## config.mk

```make
export PLATFORM = asap7
export DESIGN_NAME = divider_arbiter
export DESIGN_NICKNAME = d
export VERILOG_FILES = /design/src/rtl/divider_arbiter.sv
export SDC_FILE = /design/constraint.sdc
export NUM_CORES = 1
export LEC_CHECK = 0
export ABC_AREA = 1
export BUFFER_PORTS_ARGS = -buffer_cell BUFx2_ASAP7_75t_R
export CAP_MARGIN = 10
export CORE_AREA = 1 1 14.9 15.1
export CORNER = BC
export DETAILED_ROUTE_END_ITERATION = 12
export DIE_AREA = 0 0 15.9 16.1
export GPL_ROUTABILITY_DRIVEN = 1
export PLACE_DENSITY = 0.69
export SYNTH_ARGS = -nofsm -noshare
export SYNTH_HDL_FRONTEND = slang
export SYNTH_SLANG_ARGS = --single-unit
```

## constraint.sdc

```tcl
# times in ps, capacitances in fF
create_clock -name clk_i -period 385 [get_ports clk_i]
set_clock_uncertainty 15 [all_clocks]
set_input_delay 57.75 -clock clk_i [delete_from_list [all_inputs] [get_ports clk_i]]
set_output_delay 57.75 -clock clk_i [all_outputs]
set_load 1 [all_outputs]
```

## src/rtl/divider_arbiter.sv

```systemverilog
// Round-robin arbiter that shares one hardware divider between requesters.
// Divide-by-zero is answered locally, and a divider that never answers is aborted.
//
// state   | meaning
// S_IDLE  | no operation; pick next requester round-robin from last grant
// S_ISSUE | operands latched, waiting for divider not busy to pulse start
// S_WAIT  | waiting for divider ready, timer counting toward abort
// S_RESP  | one-cycle done pulse to the served requester

module divider_arbiter #(
  parameter int N_REQ   = 3,
  parameter int WIDTH   = 16,
  parameter int TIMEOUT = 64
) (
  input  logic                   clk_i,
  input  logic                   rst_i,
  input  logic [N_REQ-1:0]       req_i,
  input  logic [N_REQ*WIDTH-1:0] req_dividend_i,
  input  logic [N_REQ*WIDTH-1:0] req_divisor_i,
  output logic [N_REQ-1:0]       gnt_o,
  output logic [N_REQ-1:0]       done_o,
  output logic [WIDTH-1:0]       result_o,
  output logic                   err_o,
  output logic                   div_start_o,
  output logic [WIDTH-1:0]       div_dividend_o,
  output logic [WIDTH-1:0]       div_divisor_o,
  output logic [1:0]             div_select_o,
  input  logic                   div_busy_i,
  input  logic                   div_ready_i,
  input  logic [WIDTH-1:0]       div_quotient_i
);

  typedef enum logic [1:0] {S_IDLE, S_ISSUE, S_WAIT, S_RESP} state_t;

  state_t           state_q, state_d;
  logic [1:0]       sel_q, sel_d;
  logic [1:0]       last_q, last_d;
  logic [WIDTH-1:0] opa_q, opa_d;
  logic [WIDTH-1:0] opb_q, opb_d;
  logic [WIDTH-1:0] result_q, result_d;
  logic             err_q, err_d;
  logic [15:0]      timer_q, timer_d;

  logic             found;
  logic [1:0]       pick;
  logic [2:0]       cand;
  logic             hit;
  logic [WIDTH-1:0] pick_dvd, pick_dvs;
  logic             timeout_hit;

  always_ff @(posedge clk_i) begin
    if (rst_i) begin
      state_q  <= S_IDLE;
      sel_q    <= '0;
      last_q   <= 2'(N_REQ - 1);
      opa_q    <= '0;
      opb_q    <= '0;
      result_q <= '0;
      err_q    <= 1'b0;
      timer_q  <= '0;
    end else begin
      state_q  <= state_d;
      sel_q    <= sel_d;
      last_q   <= last_d;
      opa_q    <= opa_d;
      opb_q    <= opb_d;
      result_q <= result_d;
      err_q    <= err_d;
      timer_q  <= timer_d;
    end
  end

  // Scan last+1 .. last+N_REQ (mod N_REQ); the last granted requester comes last.
  always_comb begin
    found = 1'b0;
    pick  = '0;
    cand  = '0;
    hit   = 1'b0;
    for (int k = 1; k <= N_REQ; k++) begin
      cand = {1'b0, last_q} + 3'(k);
      if (cand >= 3'(N_REQ)) cand = cand - 3'(N_REQ);
      hit = 1'b0;
      for (int j = 0; j < N_REQ; j++)
        if (3'(j) == cand) hit = req_i[j];
      if (!found && hit) begin
        found = 1'b1;
        pick  = cand[1:0];
      end
    end
  end

  always_comb begin
    pick_dvd = '0;
    pick_dvs = '0;
    for (int j = 0; j < N_REQ; j++) begin
      if (2'(j) == pick) begin
        pick_dvd = req_dividend_i[j*WIDTH +: WIDTH];
        pick_dvs = req_divisor_i[j*WIDTH +: WIDTH];
      end
    end
  end

  // Abort on the cycle the incremented timer would reach TIMEOUT-1.
  assign timeout_hit = ({1'b0, timer_q} + 17'd1) >= 17'(TIMEOUT - 1);

  always_comb begin
    state_d  = state_q;
    sel_d    = sel_q;
    last_d   = last_q;
    opa_d    = opa_q;
    opb_d    = opb_q;
    result_d = result_q;
    err_d    = err_q;
    timer_d  = timer_q;
    case (state_q)
      S_IDLE: begin
        if (found) begin
          sel_d  = pick;
          last_d = pick;
          opa_d  = pick_dvd;
          opb_d  = pick_dvs;
          if (pick_dvs == '0) begin
            result_d = '1;
            err_d    = 1'b1;
            state_d  = S_RESP;
          end else begin
            state_d = S_ISSUE;
          end
        end
      end
      S_ISSUE: begin
        if (!div_busy_i) begin
          timer_d = '0;
          state_d = S_WAIT;
        end
      end
      S_WAIT: begin
        if (div_ready_i) begin
          result_d = div_quotient_i;
          err_d    = 1'b0;
          state_d  = S_RESP;
        end else begin
          timer_d = timer_q + 16'd1;
          if (timeout_hit) begin
            result_d = '1;
            err_d    = 1'b1;
            state_d  = S_RESP;
          end
        end
      end
      S_RESP:  state_d = S_IDLE;
      default: state_d = S_IDLE;
    endcase
  end

  always_comb begin
    gnt_o  = '0;
    done_o = '0;
    for (int j = 0; j < N_REQ; j++) begin
      if (2'(j) == sel_q) begin
        gnt_o[j]  = (state_q != S_IDLE);
        done_o[j] = (state_q == S_RESP);
      end
    end
    div_start_o    = (state_q == S_ISSUE) && !div_busy_i;
    div_dividend_o = opa_q;
    div_divisor_o  = opb_q;
    div_select_o   = sel_q;
    result_o       = result_q;
    err_o          = err_q;
  end

endmodule

```

==> run_results.csv, run 1 <==
group,metric,value,unit
grt,grt_max_degree,29,
setup_path,worstReg2RegStart,"div_select_o[0]",
routing,vias,6237,
synthesis,ys_ff_latch,70,
die,fp.coreArea,190.4,um^2
die,die_h,16.10,um
cts,clockBufferDepth,2,
finish,final_cell_mix,"BUFx2 (177), INVx1 (144), DFFHQNx1 (69), OA21x2 (58), AOI21x1 (52)",
setup_path,critPathMaxFanout,26,
setup_path,startpoint,"div_select_o[0]",
power,swShare,0.4726,
synthesis,yosysUniqueCellTypes,35,
sta,rsz0062_at_grt,"false",
synthesis,syn_inst,670,
power,clkPwrFrac,0.094,
synthesis,yosysSeqAreaShare,0.2686,
synthesis,synth_nets,789,
run,maxCapViolCount,0,
sta,finalMaxSlewViolations,0,
sta,fin_crit,364.3,ps
finish,layout_commonest_cell,"BUFx2",
finish,antenna_cells,0,
sta,slew_headroom,0.5976,
power,pwr-share-seq,0.224,
power,combPwrFrac,0.682,
power,peakVddDrop,0.006039,V
status,status,"completed",
place,io_buffers,176,
sta,setup_total_negative_slack,0,ps
finish,layout-drive-gt1-share,0.3777,
setup_path,cp-end-kind,"register",
die,io_pins,177,
sta,post-route-worst-setup-slack,20.67,ps
routing,drc,0,
die,initial_core_util,0.3992,
setup_path,crit_type,"reg -> reg",
routing,ant_nets,0,
routing,drt_first_pass_iters,4,
sta,setup_viol,0,
power,pwr_density_cell,22590,nW/um^2
cts,cts_buffers,9,
finish,nFillCells,1043,
worst_hold_path,hp-class,"in -> reg",
power,power_leakage,54.38,nW
cts,clk_latency,48,ps
cts,cts_sinks,70,
cts,tritoncts,"done",
worst_hold_path,hold_start,"div_ready_i",
setup_path,required,404,ps
finish,nNetsFinal,956,
grt,grt_first_pass_wirelength,2.873,mm
place,dpl_cell_area,89.90,um^2
routing,dr.first_iter.drc_count,138,
synthesis,ys_warn_count,1,
sta,worst_hold_slack,12.08,ps
die,die_area,256.0,um^2
cts,path_clk_slew,19,ps
sta,period_share,0.9463,
routing,wl_per_cell,1.926,um
grt,grt_pass1_vias,5953,
grt,gr-total-overflow,0,
cts,holdBufCountCts,0,
setup_path,startpoint_type,"register",
sta,fmax,2745,MHz
finish,regArea,20.43,um^2
finish,multi_input_area,45.14,um^2
setup_path,cp_data_arrival_time,384,ps
die,die_w,15.90,um
place,place.gp.congestion,0.5469,
cts,h-tree-depth,3,
power,power_switching,0.9784,mW
sta,hold_violations,0,
finish,fin_area,91.65,um^2
sta,tightest_slew,128.8,ps
place,hpwl,1.414,mm
grt,groute.usage.overall,0.08775,
synthesis,syn_area,75.99,um^2
cts,root_buffer,"BUFx4",
finish,area_growth,20.61,%
power,internal_power,1.092,mW
place,pre_cts_ws,17.09,ps
routing,viasPerCell,6.607,
synthesis,syn_area_per_cell,0.1134,um^2
die,rows,51,
routing,routed_wl,1.818,mm
-- kinds of logic (layout without fill, tap and decap cells) --
logic type	Yosys count	count (layout)	share of synthesized area
AO/OA/AOI/OAI	218	218	0.3210
buffers and inverters	190	362	0.1374
AND/OR/NAND/NOR	189	189	0.2665
flip-flops	70	70	0.2686
XOR/XNOR	3	3	0.006523
-- cell type report --
class                   count  area share
clock inverters             5    0.004295
clock buffers              11     0.01336
repair buffers            198      0.1626
inverters                 148     0.07191
well taps                 102     0.03245
flip-flops and latches     70      0.2229
multi-input cells         410      0.4925
-- synthesized netlist by cell type --
master / count / share of area
AND2x2: 11 / 0.013
BUFx12f: 1 / 0.0035
NOR2x1: 51 / 0.059
AO22x1: 15 / 0.026
INVx1: 144 / 0.083
XOR2x1: 1 / 0.0023
NAND2x1: 36 / 0.041
OR4x1: 17 / 0.023
AO21x1: 21 / 0.024
OAI21x1: 50 / 0.077
OR5x1: 4 / 0.0061
NAND2x2: 3 / 0.0058
INVx5: 1 / 0.0013
NAND3x1: 21 / 0.044
OR2x2: 2 / 0.0023
AND5x1: 2 / 0.0031
XOR2x2: 2 / 0.0042
AO32x1: 3 / 0.0046
DFFHQNx1: 70 / 0.27
INVx3: 1 / 0.00096
AND3x1: 25 / 0.029
NOR2x2: 3 / 0.0058
OA22x2: 4 / 0.0077
BUFx4f: 1 / 0.0015
BUFx6f: 7 / 0.013
INVx2: 2 / 0.0015
AOI211x1: 1 / 0.0023
OAI22x1: 1 / 0.0019
BUFx3: 3 / 0.0035
AOI21x1: 52 / 0.080
OA21x2: 58 / 0.078
NOR3x1: 11 / 0.023
NAND3x2: 3 / 0.012
OA211x2: 13 / 0.020
BUFx2: 30 / 0.029
-- power groups by stage --
stage          combinational [mW]  clock (mW)  sequential [mW]
5_1_grt                      1.48       0.204            0.467
2_1_floorplan                1.22           0            0.471
6_report                     1.41       0.194            0.465
3_3_place_gp                 1.41           0            0.476
3_5_place_dp                 1.41           0            0.477
4_1_cts                      1.42       0.196            0.465
-- sequential cells by signal (all words and copies together), names as in the netlist --
register and flops:
err_o 1, state_q 2, div_divisor_o 16, div_dividend_o 16
timer_q 16, last_q 1, result_o 16, div_select_o 2
-- metal layers --
metal  vias up  track usage  routed length, um
M2        3222       0.1993                697
M1        2522            -                  -
M6           0            0                  0
M4         103      0.03568                209
M5           0      0.03388                 99
M3         390       0.1627                812
M7           -            0                  0
-- through the flow --
step | cells | total power, mW | utilization
after detailed placement | 927 | 1.892 | 0.4723
after global placement | 927 | 1.886 | 0.4723
after CTS | 943 | 2.078 | 0.4808
after global routing | 944 | 2.156 | 0.4815
final | 944 | 2.070 | 0.4815
after floorplan | 670 | 1.695 | -
-- worst paths after layout --
kind / slack (ps) / depth (start not counted) / end
setup / recovery: 21 / 19 / result_o[1]
hold / removal: 12 / 3 / err_o
setup reg to reg: 21 / 19 / result_o[1]
hold reg to reg: 23 / 1 / err_o
-- critical path: stages (launching register included) --
cell	delay, ps
DFFHQNx2	58
INVx5	15
NAND2x1	13
NOR2x1	10
NOR2x1	13
NAND2x2	17
NAND3x2	11
NAND2x2	13
BUFx3	38
NAND2x1	14
OAI21x1	10
INVx1	9
NAND2x1	11
NOR2x1	10
NAND2x1	10
NOR2x1	9
AOI21x1	9
BUFx3	30
OAI21x1	13
AOI21x1	9
-- repair_timing --
action	4_1_cts	5_1_grt
setup endpoints to repair	0	17
setup buffers	0	1
resized for setup	0	3
Power figures use the tool's default switching activity.
==> run 2: changes to the inputs <==
--- a/config.mk
+++ b/config.mk
@@ -9,8 +9,8 @@
 export BUFFER_PORTS_ARGS = -buffer_cell BUFx2_ASAP7_75t_R
 export CAP_MARGIN = 10
-export CORE_AREA = 1 1 14.9 15.1
+export CORE_AREA = 1 1 12.4 18.2
 export CORNER = BC
 export DETAILED_ROUTE_END_ITERATION = 12
-export DIE_AREA = 0 0 15.9 16.1
+export DIE_AREA = 0 0 13.4 19.2
 export GPL_ROUTABILITY_DRIVEN = 1
 export PLACE_DENSITY = 0.69
--- a/constraint.sdc
+++ b/constraint.sdc
@@ -4,3 +4,3 @@
 set_input_delay 57.75 -clock clk_i [delete_from_list [all_inputs] [get_ports clk_i]]
 set_output_delay 57.75 -clock clk_i [all_outputs]
-set_load 1 [all_outputs]
+set_load 2 [all_outputs]
==> run 2 against run 1 <==
  * Wire length decreased by 0.61%
  * Fmax shrank 0.48%
  * Via count decreased by 2.7%
  * Sequential share of layout area shrank 0.41 points
  * Count of clock-buffer cells in the layout is 3 higher
  * Register-to-register slack got worse by 2 ps
  * Largest cell class unchanged
==> run_results.csv, run 2 (same netlist as run 1, synthesis figures left out) <==
group,metric,value,unit
power,totalPowerFinal,2.175,mW
sta,hold_violations,0,
power,peakVddDrop,0.004907,V
finish,final_cell_mix,"BUFx2 (176), INVx1 (144), DFFHQNx1 (70), OA21x2 (58), AOI21x1 (52)",
cts,cts_buffers,9,
sta,slew_headroom,0.5837,
power,combPwrFrac,0.671,
grt,groute.usage.overall,0.08691,
cts,path_clk_slew,18,ps
power,power_leakage,55.46,nW
power,internal_power,1.163,mW
setup_path,worstReg2RegStart,"div_select_o[0]",
die,die_w,13.40,um
setup_path,startpoint_type,"register",
sta,fmax,2732,MHz
finish,nNetsFinal,957,
cts,cts_sinks,70,
finish,area_growth,22.79,%
setup_path,crit_path_max_incr_delay,62,ps
power,power_switching,1.012,mW
die,initial_core_util,0.3940,
place,hpwl,1.442,mm
routing,dr.first_iter.drc_count,52,
finish,antenna_cells,0,
cts,root_buffer,"BUFx4",
power,pwr-share-seq,0.214,
cts,tritoncts,"done",
routing,routed_wl,1.807,mm
setup_path,cp_cell_sequence,"BUFx3 -> NAND2x1 -> NOR2x1 -> NOR2x1 -> NAND2x2 -> NAND3x2 -> BUFx6f -> AOI21x1 -> AOI21x1 -> INVx1 -> NOR2x1 -> NAND2x1 -> NOR2x1 -> NAND2x1 -> OAI21x1 -> BUFx6f -> NAND3x1 -> AOI21x1",
setup_path,required,404,ps
grt,gr-total-overflow,0,
die,fp.coreArea,192.9,um^2
run,maxCapViolCount,0,
grt,grt_pass1_vias,5928,
sta,setup_total_negative_slack,0,ps
power,pwr_density_cell,23310,nW/um^2
sta,finalMaxSlewViolations,0,
setup_path,cpMostUsedCell,"NOR2x1",
sta,rsz0062_at_grt,"false",
setup_path,cpMaxStageDelayCell,"DFFHQNx1",
die,die_h,19.20,um
setup_path,crit_type,"reg -> reg",
status,status,"completed",
routing,drt_first_pass_iters,3,
place,io_buffers,176,
routing,wl_per_cell,1.865,um
worst_hold_path,hold_start,"div_ready_i",
cts,clockBufferDepth,2,
power,clkPwrFrac,0.115,
sta,tightest_slew,133.2,ps
sta,setup_viol,0,
sta,worst_hold_slack,12.73,ps
power,swShare,0.4652,
place,place.gp.congestion,0.5560,
routing,viasPerCell,6.263,
routing,vias,6069,
die,die_area,257.3,um^2
cts,clk_latency,48,ps
die,io_pins,177,
cts,post_cts.resized_instances,0,
routing,ant_nets,0,
setup_path,crit_buf_inv,4,
setup_path,cp_data_arrival_time,386,ps
grt,grt_first_pass_wirelength,2.847,mm
grt,grt_max_degree,29,
sta,period_share,0.9509,
cts,postCtsSetupBuffers,0,
finish,post-route-util,0.4837,
worst_hold_path,hp-class,"in -> reg",
routing,drc,0,
setup_path,startpoint,"div_select_o[0]",
finish,layout-drive-gt1-share,0.3772,
finish,layout_commonest_cell,"BUFx2",
sta,fin_crit,366.1,ps
cts,h-tree-depth,3,
cts,holdBufCountCts,0,
setup_path,cp-end-kind,"register",
setup_path,cp_top_family,"simple AND/OR/NAND/NOR gates",
setup_path,critPathMaxFanout,28,
die,rows,63,
run 2: cell types whose count changed in the layout (fill, tap and decap cells not counted), sizes merged:
cell	change
BUF	+4
INV	-3
run 2: layout make-up:
class	count	area, um^2
fill	1078	99.58
multi-input combinational	410	45.14
sequential	70	20.41
timing repair buffer	199	15.25
inverter	148	6.590
tap	126	3.674
clock buffer	14	2.056
clock inverter	2	0.1895
run 2: path summary, 6_finish.rpt:
kind / endpoint / slack [ps] / cells past startpoint
worst max-delay path: result_o[10] / 19 / 18
worst min-delay path: err_o / 13 / 3
worst max register to register: result_o[10] / 19 / 18
worst min register to register: err_o / 22 / 1
run 2: tightest hold or removal path, delay by kind of cell:
| family | cells | cell delay, ps |
|---|---|---|
| buf+inv | 1 | 11 |
| compound gates | 2 | 19 |
run 2: metrics by stage:
step,setup WS [ps],instance area (um^2),std cells
2_1_floorplan,43.54,75.99,670
3_3_place_gp,29.00,91.07,953
3_5_place_dp,26.97,91.07,953
4_1_cts,22.88,93.31,969
5_1_grt,3.580,93.31,969
6_report,18.92,93.31,969
run 2: power by group through the flow:
| stage | registers, mW | clock network [mW] | logic [mW] |
|---|---|---|---|
| after detailed placement | 0.477 | 0 | 1.47 |
| after floorplan | 0.471 | 0 | 1.25 |
| final | 0.465 | 0.251 | 1.46 |
| after global placement | 0.476 | 0 | 1.46 |
| after CTS | 0.466 | 0.252 | 1.47 |
| after global routing | 0.469 | 0.262 | 1.53 |
run 2: per-layer routing:
layer  vias up  global-route usage  wire length, um
M7           -                   0                0
M6           0                   0                0
M5           0             0.03950              119
M4         112             0.03213              180
M3         352              0.1734              858
M2        3081              0.1803              648
M1        2524                   -                -
==> run 3: changes to the inputs <==
MAX_ROUTING_LAYER = M5   (was not set)
==> run 3 against run 2 <==
  * Fmax decreased by 0.70%
  * Setup slack worse by 2.6 ps
  * Global-route usage rose by 2.9 points
  * Cell count is 0.21% lower
  * Wire length is 1.4% higher
  * Die area unchanged
  * Non-clock buffer count shrank 1
  * Sequential cell count stayed put
  * Hold slack better by 1.1 ps
  * Core utilization shrank 0.091 points
  * Critical path type unchanged
  * Critical endpoint is now result_o[7]
==> run_results.csv, run 3 (same netlist as run 1, synthesis figures left out) <==
group,metric,value,unit
power,pwr_density_cell,23380,nW/um^2
sta,setup_total_negative_slack,0,ps
setup_path,crit_path_max_incr_delay,59,ps
sta,setup_viol,0,
routing,ant_nets,0,
setup_path,required,404,ps
setup_path,cp_data_arrival_time,388,ps
setup_path,cpMaxStageDelayCell,"DFFHQNx2",
finish,area_growth,22.56,%
worst_hold_path,min_path_cells,3,
run,maxCapViolCount,0,
setup_path,cp_cell_sequence,"INVx5 -> NAND2x1 -> NOR2x1 -> NOR2x1 -> NAND2x2 -> NAND3x2 -> NAND2x2 -> BUFx3 -> NAND2x1 -> OAI21x1 -> INVx1 -> NAND2x1 -> NOR2x1 -> NAND2x1 -> NOR2x1 -> AOI21x1 -> BUFx3 -> OAI21x1 -> AOI21x1",
sta,rsz0062_at_grt,"false",
cts,cts_buffers,9,
cts,clockBufferDepth,2,
setup_path,worst_r2r_path_depth,19,
cts,h-tree-depth,3,
finish,nNetsFinal,956,
die,rows,63,
setup_path,regToRegSetupSlack,16,ps
cts,tritoncts,"done",
worst_hold_path,hp-class,"in -> reg",
setup_path,worstReg2RegStart,"div_select_o[0]",
status,status,"completed",
die,initial_core_util,0.3940,
routing,drc,0,
finish,nFillCells,1078,
grt,grt_max_degree,29,
grt,groute.usage.overall,0.1156,
setup_path,cp_top_family,"simple AND/OR/NAND/NOR gates",
power,peakVddDrop,0.007138,V
setup_path,path_depth,19,
finish,antenna_cells,0,
worst_hold_path,hold_start,"div_ready_i",
place,place.gp.congestion,0.5842,
setup_path,crit_buf_inv,4,
routing,vias,6107,
routing,wl_per_cell,1.896,um
routing,dr.first_iter.drc_count,108,
finish,final_cell_mix,"BUFx2 (176), INVx1 (144), DFFHQNx1 (69), OA21x2 (58), AOI21x1 (52)",
sta,tightest_slew,137.6,ps
sta,fin_crit,368.7,ps
sta,period_share,0.9576,
cts,root_buffer,"BUFx4",
place,io_buffers,176,
power,power_leakage,55.24,nW
sta,slew_headroom,0.5700,
die,fp.coreArea,192.9,um^2
die,io_pins,177,
finish,fin_area,93.14,um^2
finish,layout_commonest_cell,"BUFx2",
grt,grt_first_pass_wirelength,2.902,mm
cts,cts_sinks,70,
setup_path,cp-end-kind,"register",
routing,routed_wl,1.833,mm
finish,layout-drive-gt1-share,0.3769,
sta,hold_violations,0,
setup_path,crit_type,"reg -> reg",
setup_path,startpoint_type,"register",
place,hpwl,1.453,mm
cts,clk_latency,47,ps
place,dpl_cell_area,90.80,um^2
die,die_h,19.20,um
routing,drt_first_pass_iters,4,
grt,gr-total-overflow,0,
cts,holdBufCountCts,0,
die,die_w,13.40,um
routing,viasPerCell,6.315,
cts,path_clk_slew,17,ps
setup_path,critPathMaxFanout,26,
sta,fmax,2712,MHz
die,die_area,257.3,um^2
setup_path,reg2reg_to,"result_o[7]",
grt,grt_pass1_vias,5932,
worst_hold_path,hold_path_end,"err_o",
sta,finalMaxSlewViolations,0,
## run 3: cell types whose count changed in the layout (fill, tap and decap cells not counted)
| cell | previous run | this run |
|---|---|---|
| BUFx12 | 2 | 3 |
| BUFx3 | 16 | 17 |
| BUFx4f | 2 | 3 |
| BUFx6f | 7 | 4 |
| DFFHQNx1 | 70 | 69 |
| DFFHQNx2 | 0 | 1 |
| INVx3 | 2 | 1 |
| INVx6 | 1 | 0 |
## run 3: routing by layer
layer	wire length [um]	global-route usage	up-vias
M2	682	0.1893	3160
M5	114	0.03805	0
M6	0	-	0
M3	895	0.1793	319
M1	-	-	2521
M7	0	-	-
M4	140	0.02623	107
## run 3: per-stage QoR
step	std cells	power, mW	setup WS [ps]	hold slack (ps)	utilization
floorplan	670	1.725	43.54	20.12	-
global placement	952	1.932	19.07	22.28	0.4707
detailed placement	952	1.936	17.82	22.66	0.4707
CTS	967	2.187	13.52	12.91	0.4826
global route	967	2.263	3.648	12.52	0.4828
finish	967	2.177	16.33	13.84	0.4828
## run 3: power by group
group	switching, mW	internal (mW)
sequential	0.0327	0.433
clock	0.103	0.155
combinational	0.870	0.584
total	1.01	1.17
## run 3: what timing repair did
action,4_1_cts,5_1_grt
endpoints found under the setup margin,0,17
setup buffers,0,0
resized for setup,0,3
endpoints found under the hold margin,0,0
## run 3: tightest hold or removal path, stage by stage
cell and delay (ps):
BUFx2 11, AO21x1 13, AOI21x1 5
## run 3: worst max-delay path by stage
stage                    start           end
2_1_floorplan  div_select_o[0]         err_o
3_3_place_gp   div_select_o[0]         err_o
3_5_place_dp   div_select_o[0]  result_o[10]
4_1_cts        div_select_o[0]   result_o[9]
5_1_grt        div_select_o[0]   result_o[9]
6_report       div_select_o[0]   result_o[7]
## run 3: final cells by class
type	count	area, um^2	area share
multi-input cells	410	45.14	0.4847
flip-flops and latches	70	20.43	0.2193
repair buffers	198	15.02	0.1612
inverters	148	6.590	0.07076
well taps	126	3.674	0.03945
clock buffers	15	2.289	0.02458
